`config.mk`:
```
export PLATFORM = asap7
export DESIGN_NAME = time_edit
export DESIGN_NICKNAME = d
export VERILOG_FILES = /design/src/rtl/time_edit.sv
export SDC_FILE = /design/constraint.sdc
export NUM_CORES = 1
export LEC_CHECK = 0
export BUFFER_PORTS_ARGS = -buffer_cell BUFx3_ASAP7_75t_R
export CAP_MARGIN = 20
export CORE_MARGIN = 0.75
export CORE_UTILIZATION = 35
export CORNER = TC
export DETAILED_ROUTE_END_ITERATION = 16
export PLACE_DENSITY = 0.62
export SYNTH_ARGS = -nofsm -noshare
export SYNTH_HDL_FRONTEND = slang
export SYNTH_SLANG_ARGS = --single-unit
```
`constraint.sdc`:
```
# times in ps, capacitances in fF
create_clock -name CLK -period 460 [get_ports CLK]
set_clock_uncertainty 20 [all_clocks]
set_input_delay 23 -clock CLK [delete_from_list [all_inputs] [get_ports CLK]]
set_output_delay 23 -clock CLK [all_outputs]
set_load 1 [all_outputs]
```
`src/rtl/time_edit.sv`:
```
// Interactive hh:mm:ss editor: loads the running time, steps fields from five buttons
// with auto-repeat, commits on CENTER, or restores the loaded value after an idle timeout.
module time_edit #(
    parameter int REPEAT_DELAY  = 50,
    parameter int REPEAT_PERIOD = 10,
    parameter int TIMEOUT       = 3000
) (
    input  logic        CLK,
    input  logic        RESETN,
    input  logic        TICK,
    input  logic        ACTIVE,
    input  logic [4:0]  BUTTONS,
    input  logic [17:0] CLOCK_DATA,
    input  logic        MODE_12H,
    output logic [17:0] TIME_SETDATA,
    output logic        TIME_SET_FLAG,
    output logic        CANCEL_FLAG,
    output logic [2:0]  CURSOR,
    output logic        EDITING,
    output logic        PM
);
    localparam logic [4:0] C_RIGHT  = 5'b00001;
    localparam logic [4:0] C_LEFT   = 5'b00010;
    localparam logic [4:0] C_CENTER = 5'b00100;
    localparam logic [4:0] C_UP     = 5'b01000;
    localparam logic [4:0] C_DOWN   = 5'b10000;

    localparam int RMAX = (REPEAT_DELAY > REPEAT_PERIOD) ? REPEAT_DELAY : REPEAT_PERIOD;
    localparam int RW   = $clog2(RMAX + 1);
    localparam int TW   = $clog2(TIMEOUT + 1);
    localparam logic [RW-1:0] C_DELAY_M1  = RW'(REPEAT_DELAY - 1);
    localparam logic [RW-1:0] C_PERIOD_M1 = RW'(REPEAT_PERIOD - 1);
    localparam logic [TW-1:0] C_TO_M1     = TW'(TIMEOUT - 1);

    typedef enum logic [1:0] {IDLE, LOAD, EDIT, DONE} state_t;

    state_t        r_state;
    state_t        w_state_next;
    logic [17:0]   r_work;
    logic [17:0]   w_work_next;
    logic [17:0]   r_shadow;
    logic [17:0]   w_shadow_next;
    logic [2:0]    r_cursor;
    logic [2:0]    w_cursor_next;
    logic [2:0]    w_cur_eff;
    logic [2:0]    w_cur_max;
    logic [4:0]    r_btn_prev;
    logic [4:0]    w_rise;
    logic          w_changed;
    logic          w_hold;
    logic [RW-1:0] r_rep_cnt;
    logic [RW-1:0] w_rep_cnt_next;
    logic          r_rep_phase;
    logic          w_rep_phase_next;
    logic          w_rep_fire;
    logic [TW-1:0] r_to_cnt;
    logic [TW-1:0] w_to_cnt_next;
    logic          w_expire;
    logic          w_step_en;
    logic          w_step_up;
    logic [17:0]   w_stepped;
    logic          w_set;
    logic          w_cancel;
    logic          r_set_flag;
    logic          r_cancel_flag;
    logic          r_editing;
    logic          r_pm;

    // Add or subtract 1 or 10 modulo 60 without leaving 0..59 at any point.
    function automatic logic [5:0] f_mod60(input logic [5:0] v, input logic up,
                                          input logic [5:0] step);
        logic [5:0] r;
        if (up)
            r = (v >= 6'd60 - step) ? v - (6'd60 - step) : v + step;
        else
            r = (v < step) ? v + (6'd60 - step) : v - step;
        return r;
    endfunction

    // In 12-hour mode the hour wraps inside its own half (0..11 or 12..23).
    function automatic logic [5:0] f_hour(input logic [5:0] h, input logic up, input logic m12);
        logic [5:0] r;
        if (!m12) begin
            if (up) r = (h >= 6'd23) ? 6'd0 : h + 6'd1;
            else    r = (h == 6'd0) ? 6'd23 : h - 6'd1;
        end else if (h < 6'd12) begin
            if (up) r = (h >= 6'd11) ? 6'd0 : h + 6'd1;
            else    r = (h == 6'd0) ? 6'd11 : h - 6'd1;
        end else begin
            if (up) r = (h >= 6'd23) ? 6'd12 : h + 6'd1;
            else    r = (h == 6'd12) ? 6'd23 : h - 6'd1;
        end
        return r;
    endfunction

    function automatic logic [17:0] f_step(input logic [17:0] t, input logic [2:0] cur,
                                           input logic up, input logic m12);
        logic [5:0] h;
        logic [5:0] m;
        logic [5:0] s;
        h = t[17:12];
        m = t[11:6];
        s = t[5:0];
        case (cur)
            3'd0:    s = f_mod60(s, up, 6'd1);
            3'd1:    s = f_mod60(s, up, 6'd10);
            3'd2:    m = f_mod60(m, up, 6'd1);
            3'd3:    m = f_mod60(m, up, 6'd10);
            3'd4:    h = f_hour(h, up, m12);
            3'd5:    h = (h >= 6'd12) ? h - 6'd12 : h + 6'd12;
            default: ;
        endcase
        return {h, m, s};
    endfunction

    always_comb begin
        w_rise    = BUTTONS & ~r_btn_prev;
        w_changed = (BUTTONS != r_btn_prev);
        w_hold    = !w_changed && ((BUTTONS == C_UP) || (BUTTONS == C_DOWN));
        w_cur_max = MODE_12H ? 3'd5 : 3'd4;
        w_cur_eff = (!MODE_12H && (r_cursor > 3'd4)) ? 3'd4 : r_cursor;
    end

    // Auto-repeat: first step after REPEAT_DELAY ticks of an unchanged hold, then every period.
    always_comb begin
        w_rep_cnt_next   = r_rep_cnt;
        w_rep_phase_next = r_rep_phase;
        w_rep_fire       = 1'b0;
        if ((r_state != EDIT) || !w_hold) begin
            w_rep_cnt_next   = '0;
            w_rep_phase_next = 1'b0;
        end else if (TICK) begin
            if (r_rep_cnt == (r_rep_phase ? C_PERIOD_M1 : C_DELAY_M1)) begin
                w_rep_fire       = 1'b1;
                w_rep_cnt_next   = '0;
                w_rep_phase_next = 1'b1;
            end else begin
                w_rep_cnt_next = r_rep_cnt + 1'b1;
            end
        end
    end

    // Any rising activity (even an ignored chord) or repeat step restarts the timeout.
    always_comb begin
        w_to_cnt_next = r_to_cnt;
        w_expire      = 1'b0;
        if (r_state != EDIT) begin
            w_to_cnt_next = '0;
        end else if ((w_rise != 5'b0) || w_rep_fire) begin
            w_to_cnt_next = '0;
        end else if (TICK) begin
            if (r_to_cnt == C_TO_M1) w_expire = 1'b1;
            else                     w_to_cnt_next = r_to_cnt + 1'b1;
        end
    end

    always_comb begin
        w_step_en = (w_rise == C_UP) || (w_rise == C_DOWN) || w_rep_fire;
        w_step_up = (w_rise == C_UP) || (w_rep_fire && (BUTTONS == C_UP));
        w_stepped = f_step(r_work, w_cur_eff, w_step_up, MODE_12H);
    end

    always_comb begin
        w_state_next  = r_state;
        w_work_next   = r_work;
        w_shadow_next = r_shadow;
        w_cursor_next = w_cur_eff;
        w_set         = 1'b0;
        w_cancel      = 1'b0;
        case (r_state)
            IDLE: begin
                if (ACTIVE) w_state_next = LOAD;
            end
            LOAD: begin
                if (!ACTIVE) begin
                    w_state_next = IDLE;
                end else begin
                    w_work_next   = CLOCK_DATA;
                    w_shadow_next = CLOCK_DATA;
                    w_cursor_next = 3'd0;
                    w_state_next  = EDIT;
                end
            end
            EDIT: begin
                if (!ACTIVE) begin
                    w_state_next = IDLE;
                end else if (w_rise == C_CENTER) begin
                    w_set        = 1'b1;
                    w_state_next = DONE;
                end else if (w_rise == C_LEFT) begin
                    w_cursor_next = (w_cur_eff >= w_cur_max) ? 3'd0 : w_cur_eff + 3'd1;
                end else if (w_rise == C_RIGHT) begin
                    w_cursor_next = (w_cur_eff == 3'd0) ? w_cur_max : w_cur_eff - 3'd1;
                end else if (w_step_en) begin
                    w_work_next = w_stepped;
                end else if (w_expire) begin
                    w_cancel     = 1'b1;
                    w_work_next  = r_shadow;
                    w_state_next = DONE;
                end
            end
            DONE: begin
                if (!ACTIVE) w_state_next = IDLE;
            end
            default: w_state_next = IDLE;
        endcase
    end

    always_ff @(posedge CLK or negedge RESETN) begin
        if (!RESETN) begin
            r_state       <= IDLE;
            r_work        <= '0;
            r_shadow      <= '0;
            r_cursor      <= '0;
            r_btn_prev    <= '0;
            r_rep_cnt     <= '0;
            r_rep_phase   <= 1'b0;
            r_to_cnt      <= '0;
            r_set_flag    <= 1'b0;
            r_cancel_flag <= 1'b0;
            r_editing     <= 1'b0;
            r_pm          <= 1'b0;
        end else begin
            r_state       <= w_state_next;
            r_work        <= w_work_next;
            r_shadow      <= w_shadow_next;
            r_cursor      <= w_cursor_next;
            r_btn_prev    <= BUTTONS;
            r_rep_cnt     <= w_rep_cnt_next;
            r_rep_phase   <= w_rep_phase_next;
            r_to_cnt      <= w_to_cnt_next;
            r_set_flag    <= w_set;
            r_cancel_flag <= w_cancel;
            r_editing     <= (w_state_next == EDIT);
            r_pm          <= (w_work_next[17:12] >= 6'd12);
        end
    end

    assign TIME_SETDATA  = r_work;
    assign TIME_SET_FLAG = r_set_flag;
    assign CANCEL_FLAG   = r_cancel_flag;
    assign CURSOR        = r_cursor;
    assign EDITING       = r_editing;
    assign PM            = r_pm;

endmodule

```
==> results of run 1 <==
metal layers:
| metal | wire [um] | part of all wire (%) | vias up |
|---|---|---|---|
| M1 | - | - | 2626 |
| M2 | 781 | 41 | 3791 |
| M7 | 0 | 0 | - |
| M5 | 33 | 1.7 | 0 |
| M3 | 936 | 49 | 377 |
| M6 | 0 | 0 | 0 |
| M4 | 149 | 7.8 | 43 |
Yosys cell counts, types with 2 or more instances:
| master | count | area, sq um |
|---|---|---|
| AOI211x1_ASAP7_75t_R | 2 | 0.350 |
| AO221x1_ASAP7_75t_R | 10 | 1.46 |
| BUFx6f_ASAP7_75t_R | 5 | 0.729 |
| XOR2x2_ASAP7_75t_R | 4 | 0.642 |
| AOI22x1_ASAP7_75t_R | 5 | 0.729 |
| NAND2x1_ASAP7_75t_R | 51 | 4.46 |
| OA22x2_ASAP7_75t_R | 2 | 0.292 |
| AOI21x1_ASAP7_75t_R | 14 | 1.63 |
| NOR3x1_ASAP7_75t_R | 4 | 0.642 |
| OR2x2_ASAP7_75t_R | 17 | 1.49 |
| AND3x1_ASAP7_75t_R | 44 | 3.85 |
| XNOR2x2_ASAP7_75t_R | 20 | 3.21 |
| AO21x1_ASAP7_75t_R | 54 | 4.72 |
| OR5x1_ASAP7_75t_R | 4 | 0.467 |
| OR4x2_ASAP7_75t_R | 4 | 0.467 |
| DFFASRHQNx1_ASAP7_75t_R | 69 | 26.2 |
| AND4x1_ASAP7_75t_R | 9 | 0.919 |
| OA211x2_ASAP7_75t_R | 30 | 3.50 |
| OA21x2_ASAP7_75t_R | 41 | 4.18 |
| OR4x1_ASAP7_75t_R | 6 | 0.612 |
| AO21x2_ASAP7_75t_R | 2 | 0.204 |
| OR3x1_ASAP7_75t_R | 36 | 3.15 |
| INVx1_ASAP7_75t_R | 59 | 2.58 |
| AO211x2_ASAP7_75t_R | 2 | 0.467 |
| NOR2x1_ASAP7_75t_R | 19 | 1.66 |
| AO32x1_ASAP7_75t_R | 14 | 1.63 |
| BUFx2_ASAP7_75t_R | 32 | 2.33 |
| AND2x2_ASAP7_75t_R | 31 | 2.71 |
| AO222x2_ASAP7_75t_R | 2 | 0.350 |
| OAI21x1_ASAP7_75t_R | 30 | 3.50 |
| AO22x1_ASAP7_75t_R | 6 | 0.787 |
| MAJx2_ASAP7_75t_R | 4 | 0.525 |
worst reg2reg max path, stage by stage, from the launching register on:
cell and delay, ps:
DFFASRHQNx1_ASAP7_75t_R 70, AO222x2_ASAP7_75t_R 50, OR4x1_ASAP7_75t_R 45, AOI211x1_ASAP7_75t_R 41
AO221x2_ASAP7_75t_R 60, OR2x6_ASAP7_75t_R 29, OA21x2_ASAP7_75t_R 34, OA21x2_ASAP7_75t_R 39
NAND2x1_ASAP7_75t_R 23, OAI21x1_ASAP7_75t_R 17
state kept, by name, summed over array words and instances, names as in the netlist:
| signal | count |
|---|---|
| r_rep_phase | 1 |
| CURSOR | 3 |
| CANCEL_FLAG | 1 |
| PM | 1 |
| r_shadow | 18 |
| r_to_cnt | 12 |
| r_btn_prev | 5 |
| TIME_SET_FLAG | 1 |
| TIME_SETDATA | 18 |
| r_state | 2 |
| r_rep_cnt | 6 |
| EDITING | 1 |
cell type report:
type | count | share of cell area, %
multi-input cells | 474 | 50.0
repair buffers | 160 | 13.1
well taps | 112 | 3.27
flip-flops and latches | 69 | 26.2
clock buffers | 9 | 0.920
clock inverters | 7 | 0.934
tie cells | 69 | 3.02
inverters | 59 | 2.58
worst max path at each step:
stage	endpoint	slack (ps)	cells past startpoint
6_report	TIME_SETDATA[5]	15	9
5_1_grt	TIME_SETDATA[5]	4	9
4_1_cts	TIME_SETDATA[5]	18	9
3_5_place_dp	TIME_SETDATA[5]	14	9
3_3_place_gp	TIME_SETDATA[5]	22	9
2_1_floorplan	TIME_SETDATA[11]	16	10
report_power, final:
part           internal (mW)  switching (mW)
clock network         0.0447          0.0771
registers              0.186          0.0570
logic                  0.262           0.222
total                  0.493           0.356
cell usage in the layout (no fill, tap or decap), drive strengths merged, types with 2 or more instances in the layout:
cell | Yosys | routed
OA21 | 41 | 41
DFFASRHQN | 69 | 69
AO21 | 56 | 56
OR5 | 4 | 4
NOR3 | 4 | 4
INV | 59 | 65
AND3 | 44 | 44
OR2 | 18 | 18
AO222 | 2 | 2
NOR2 | 19 | 19
AOI21 | 14 | 14
BUF | 39 | 169
AO32 | 14 | 14
OA211 | 30 | 30
AND2 | 32 | 32
OR4 | 10 | 10
OAI21 | 30 | 30
OR3 | 36 | 36
OA22 | 2 | 2
NAND2 | 51 | 51
AO211 | 2 | 2
AO221 | 11 | 11
AOI22 | 5 | 5
MAJ | 4 | 4
AO22 | 6 | 6
XOR2 | 4 | 4
TIEHI | 1 | 69
AND4 | 9 | 9
AOI211 | 2 | 2
XNOR2 | 20 | 20
kinds of logic after synthesis:
group	count (synthesis)
xor gates and xnor gates	24
DFF	69
AOI/OAI and AO/OA	219
buffers and inverters	98
adders and majority gates	4
and+or+nand+nor	227
other	1
metrics by stage:
step / hold slack (ps) / setup WS (ps)
after floorplan: -18.2 / 15.5
after global placement: 12.9 / 21.7
after detailed placement: 12.9 / 13.7
after CTS: 0.669 / 17.7
after global routing: 0.0633 / 4.24
final: 3.22 / 15.4
repair_timing:
item	in CTS	in global routing
endpoints found under the hold margin	122	0
hold buffers	84	0
setup endpoints to repair	0	0
==> metrics.md, run 1 <==
| Metric | Value |
|---|---|
| Outcome | completed |
| Post-CTS Setup Repair Bufs | 0 |
| Fin crit period | 445 ps |
| Power, Total | about 850 uW |
| Vias in the first global route | roughly 6100 |
| Count of fill cells added during filler insertion | roughly 1200 |
| Final Instance Count excl. Fillers | around 960 |
| M3 demand-to-capacity share in global routing | between 10% and 20% |
| Simple-gate area share of the yosys netlist | between 20% and 30% |
| CP peak stage delay | 70 ps |
| Count of different cell masters after synthesis | 42 |
| Final count of hold timing violations | 0 |
| Ratio of routed vias to standard cells | between 7 and 8 |
| Clock latency at the later pin of the worst-skew pair | 65 ps |
| Fraction of layout cells with a size suffix above 1 | between 40% and 50% |
| Final slew viol count | 0 |
| Global-route usage over all layers | 8.12% |
| H-tree levels | 3 |
| Placed cell areas | between 90 and 100 sq um |
| Actual slew at the worst max-slew pin | approximately 140 ps |
| Clock tree buffer depth | 2 |
| M2 track demand over resource | 20.3% |
| Fmax | 2250 MHz |
| DR iter-0 viols | slightly above 200 |
| First-pass iteration count of the detailed router | 4 |
| Core occupancy in the finished layout | 43.2% |
| DR vias | 6837 |
| Setup repair after global routing missed its margin | no |
| Part of the Yosys area used for sequential elements | between 30% and 40% |
| Die area | 282 sq um |
| Hold Path Class | in -> reg |
| Port Buffers | 52 |
| Fraction of synthesis flops using an asynchronous set or reset pin | 100% |
| Growth of design area from synthesis to finish | 21.8% |
| Share of the clock period used by the worst path after layout | between 90 and 100% |
| CP Class | reg -> reg |
| Routed wire length | between 1500 and 2000 um |
| Data arrival, critical path | approximately 470 ps |
| Required @ worst endpoint | 487 ps |
| Grt total ovfl | 0 |
| Number of stages on the worst hold path | 4 |
| Master cell of the clock root buffer | BUFx4_ASAP7_75t_R |
| Minimum setup slack among reg-to-reg paths | between 15 and 20 ps |
| Final setup violating endpoints | 0 |
| Primary flip-flop cell chosen by synthesis mapping | DFFASRHQNx1_ASAP7_75t_R |
| Reported max-cap violation count | 0 |
| Fraction of the mapped netlist area in compound gates | a little under a third |
| Register area | between 20 and 30 sq um |
| Adder and majority cell fraction of the synthesized area | less than 1% |
| Flop and latch count out of synthesis | between 60 and 70 |
| Wire per inst | between 1.5 and 2 um |
| Max-Slew Margin vs Limit | a little under three fifths |
| Leak pwr | roughly 76 nW |
| Number of remaining DRC errors | 0 |
| Final weighted congestion in routability-driven placement | ~0.59 |
| First-pass GRT wire length | about 3000 um |
| Total Nets Final | 870 |
| Antenna cell count | 0 |
| Number of I/O pins | 53 |
| Post-route ant nets | 0 |
| Cell area after technology mapping | slightly above 80 sq um |
| Largest vdd supply drop | between 0.002 and 0.0025 V |
| P per Cell Area | between 8000 and 9000 nW/um^2 |
| GR Util M4 | between 1 and 1.5% |
| Reg2reg start | r_btn_prev[0] |
| Capture instance of the worst register-to-register path | TIME_SETDATA[5] |
| CTS tree | built |
| Crit path from | r_btn_prev[0] |
| Startpoint Class | flop |
| Clk pin slew, worst setup/hold paths | 26 ps |
| Hold Startpoint | CLOCK_DATA[17] |
| Number of buffers and inverters on the critical path | 0 |
| Capture endpoint of the worst hold path | TIME_SETDATA[17] |
| Starting density of the core | a little over a third |
| Gr busiest metal | M2 |
| Highest net fanout along the worst path | 7 |
| Crit path capture type | flop |
| Area of the multi-input gates | about 50 sq um |
| Synthesized-area fraction occupied by xor and xnor cells | 4.69% |
| Die Span Y | 16.8 um |
| Average footprint of a synthesized cell | between 0.1 and 0.15 sq um |
| Number of clock sinks seen by CTS | between 60 and 70 |
| YS warnings | 1 |
| Dominant combinational cell family by area after synthesis | compound AO/OA/AOI/OAI gates |
| Total clock buffers created by CTS | 9 |
| Family of cells with the greatest summed delay on the critical path | compound AO/OA/AOI/OAI gates |
| Cells along the critical path | AO222x2 > OR4x1 > AOI211x1 > AO221x2 > OR2x6 > OA21x2 > OA21x2 > NAND2x1 > OAI21x1 |
| Cell with the most instances on the worst path | OA21x2_ASAP7_75t_R |
| Final setup TNS | 0 ps |
| Worst Reg2Reg Path Length in Cells | 9 |
| Post-route cell area | about 100 sq um |
| Maximum number of pins on one net before global-route repair | 59 |
| DP Wirelength | approximately 1400 um |
| FP Rows | 56 |
| Number of standard cells after synthesis | ~640 |
| Overall die width | about 17 um |
| Placed Cells | ~860 |
| Worst path slowest cell | DFFASRHQNx1_ASAP7_75t_R |
| Core outline area | roughly 230 sq um |
Power figures use the tool's default switching activity.
==> inputs of run 2 (changes only) <==
--- a/config.mk
+++ b/config.mk
@@ -5,6 +5,7 @@
 export SDC_FILE = /design/constraint.sdc
 export NUM_CORES = 1
 export LEC_CHECK = 0
+export ABC_AREA = 1
 export BUFFER_PORTS_ARGS = -buffer_cell BUFx3_ASAP7_75t_R
 export CAP_MARGIN = 20
 export CORE_MARGIN = 0.75
==> metrics.md, run 2 <==
| Metric | Value |
|---|---|
| Post-CTS Setup Repair Bufs | 0 |
| Final slew viol count | 0 |
| Hold Path Class | in -> reg |
| Primary flip-flop cell chosen by synthesis mapping | DFFASRHQNx1_ASAP7_75t_R |
| Actual slew at the worst max-slew pin | around 140 ps |
| Worst hold slack | around 4.8 ps |
| Highest net fanout along the worst path | 8 |
| Internal power | roughly 480 uW |
| Setup repair after global routing missed its margin | no |
| Global-route usage over all layers | under 10% |
| Number of I/O pins | between 50 and 60 |
| YS warnings | 1 |
| Final Instance Count excl. Fillers | 1009 |
| Data arrival, critical path | 463 ps |
| Vias in the first global route | ~6000 |
| Sum of routed wire segments on M2 | 747 um |
| Worst path slowest cell | DFFASRHQNx1_ASAP7_75t_R |
| Placed Cells | 923 |
| H-tree levels | 3 |
| Leading post-synthesis cells by cell area | DFFASRHQNx1_ASAP7_75t_R 32%, AO21x1_ASAP7_75t_R 10%, NOR2x1_ASAP7_75t_R 7.6%, INVx1_ASAP7_75t_R 6.4%, NAND2x1_ASAP7_75t_R 5.6% |
| Final count of hold timing violations | 0 |
| First-pass iteration count of the detailed router | 4 |
| Cell area after technology mapping | about 82 sq um |
| Switching share of power | a little over two fifths |
| CP Class | reg -> reg |
| Required @ worst endpoint | 488 ps |
| Minimum setup slack among reg-to-reg paths | 25 ps |
| Leak pwr | 73.2 nW |
| Fraction of synthesis flops using an asynchronous set or reset pin | 100% |
| Number of buffers and inverters on the critical path | 2 |
| DR iter-0 viols | 110 |
| Count of different cell masters after synthesis | 34 |
| Dominant cell type by area after synthesis | DFFASRHQNx1_ASAP7_75t_R |
| M4 routed wirelength | 135 um |
| Die Span Y | ~17 um |
| Count of fill cells added during filler insertion | 1203 |
| Clk pin slew, worst setup/hold paths | roughly 26 ps |
| DP Wirelength | 1370 um |
| First-pass GRT wire length | just under 3000 um |
| Final setup TNS | 0 ps |
| Sequential share of power | about a quarter |
| Post-route ant nets | 0 |
| Crit path capture type | flop |
| Total clock buffers created by CTS | 9 |
| Antenna cell count | 0 |
| Largest vdd supply drop | around 0.0019 V |
| Wire per inst | around 1.8 um |
| Portion of total power attributed to the clock network | around 15% |
| Max-Slew Margin vs Limit | between 50% and 60% |
| Fin crit period | ~440 ps |
| Port Buffers | 52 |
| CP peak stage delay | 65 ps |
| Number of standard cells after synthesis | roughly 700 |
| Fmax | around 2300 MHz |
| Commonest cells after routing, fill and taps aside | 120 x INVx1_ASAP7_75t_R, 94 x AO21x1_ASAP7_75t_R, 71 x NOR2x1_ASAP7_75t_R |
| Share of the clock period used by the worst path after layout | 94.6% |
| Clock latency at the later pin of the worst-skew pair | 64 ps |
| Routed wire length | approximately 1800 um |
| Flop and latch count out of synthesis | slightly below 70 |
| Growth of design area from synthesis to finish | 20.6% |
| Synth top area share | a little under a third |
| Grt total ovfl | 0 |
| CTS tree | built |
| Maximum number of pins on one net before global-route repair | 70 |
| Number of clock sinks seen by CTS | between 60 and 70 |
| Number of remaining DRC errors | 0 |
| Average footprint of a synthesized cell | 0.117 sq um |
| Commonest cells in the synthesized netlist | 120 x INVx1_ASAP7_75t_R, 94 x AO21x1_ASAP7_75t_R, 71 x NOR2x1_ASAP7_75t_R, 69 x DFFASRHQNx1_ASAP7_75t_R, 53 x NAND2x1_ASAP7_75t_R |
| Core outline area | about 230 sq um |
| Die area | about 280 sq um |
| Master cell of the clock root buffer | BUFx4_ASAP7_75t_R |
| Net switching component of the power | around 360 uW |
| P per Cell Area | 8460 nW/um^2 |
| Startpoint Class | flop |
| Combinational fraction of design power | 58.7% |
| Final weighted congestion in routability-driven placement | about 0.56 |
| Reported max-cap violation count | 0 |
| Ratio of routed vias to standard cells | about 6.7 |
| Detail Route M3 WL | between 800 and 900 um |
| Cell with the most instances on the worst path | NOR2x1_ASAP7_75t_R |
| Total Nets Final | 921 |
| Cell with the most instances after synthesis | INVx1_ASAP7_75t_R |
| Part of the Yosys area used for sequential elements | 31.8% |
| Cts hold-fix bufs | 71 |
| DR vias | ~6700 |
| Clock tree buffer depth | 2 |
| FP Rows | 56 |
| Fraction of layout cells with a size suffix above 1 | 27.8% |
| Cells along the critical path | AND2x2 > NOR2x1 > AND2x2 > AND3x1 > NOR2x1 > AND2x4 > INVx1 > NAND2x2 > INVx2 > AOI211x1 > NOR2x1 > AO21x1 |
| Most common cell after layout, fill and taps aside | INVx1_ASAP7_75t_R |
| Starting density of the core | between 30% and 40% |
| Outcome | completed |
| Overall die width | roughly 17 um |
| Final setup violating endpoints | 0 |
| Family of cells with the greatest summed delay on the critical path | simple AND/OR/NAND/NOR gates |
run 2: routing by layer:
layer / up-vias / global-route usage [%] / part of all wire, %
M1: 2631 / - / -
M2: 3684 / 19.8 / 41
M3: 358 / 15.7 / 49
M4: 46 / 1.08 / 7.5
M5: 0 / 2.29 / 2.5
M6: 0 / 0 / 0
M7: - / 0 / 0
run 2: final timing paths:
path                                    start  cells past startpoint              end
worst max-delay path            r_btn_prev[0]                     12  TIME_SETDATA[6]
worst min-delay path                 MODE_12H                      4        CURSOR[1]
worst max register to register  r_btn_prev[0]                     12  TIME_SETDATA[6]
worst min register to register    r_shadow[3]                      1      r_shadow[3]
max in group asynchronous              RESETN                      5      r_to_cnt[0]
min in group asynchronous              RESETN                      5    TIME_SET_FLAG
run 2: power groups by stage:
stage          Clock [mW]  Combinational [mW]  Sequential [mW]
2_1_floorplan           0               0.420            0.206
3_5_place_dp            0               0.480            0.224
3_3_place_gp            0               0.480            0.223
6_report            0.127               0.492            0.219
5_1_grt             0.135               0.519            0.222
4_1_cts             0.130               0.492            0.219
run 2: worst register-to-register path: cells and delay by family (launching register included):
kind	cells	stage delay, ps
AOI/OAI and AO/OA	2	54
and+or+nand+nor	8	220
buffers and inverters	2	61
DFF	1	65
run 2: logic make-up (layout without fill, tap and decap cells):
family / after synthesis / count (layout) / synth area share [%]
AND/OR/NAND/NOR: 260 / 260 / 29.2
XOR/XNOR: 12 / 12 / 2.34
AO/OA/AOI/OAI: 215 / 215 / 27.8
flip-flops: 69 / 69 / 31.8
buffers and inverters: 145 / 272 / 8.78
other: 1 / 69 / 0.0532
run 2: metrics by stage:
stage	power (mW)	utilization (%)	instance area, sq um	setup slack (ps)
floorplan	0.626	-	85.2	38.7
global placement	0.704	39.9	92.2	28.1
detailed placement	0.703	39.9	92.2	28.7
CTS	0.841	42.9	99.2	27.0
global route	0.876	42.9	99.2	7.85
finish	0.839	42.9	99.2	24.9
run 2: cell type report:
cell class	count	area, sq um	share of cell area (%)
tie	69	3.02	3.04
multi-input combinational	487	48.8	49.2
timing repair buffer	132	10.7	10.8
sequential	69	26.2	26.4
clock buffer	11	1.33	1.34
tap	112	3.27	3.29
inverter	125	5.54	5.59
clock inverter	4	0.365	0.368
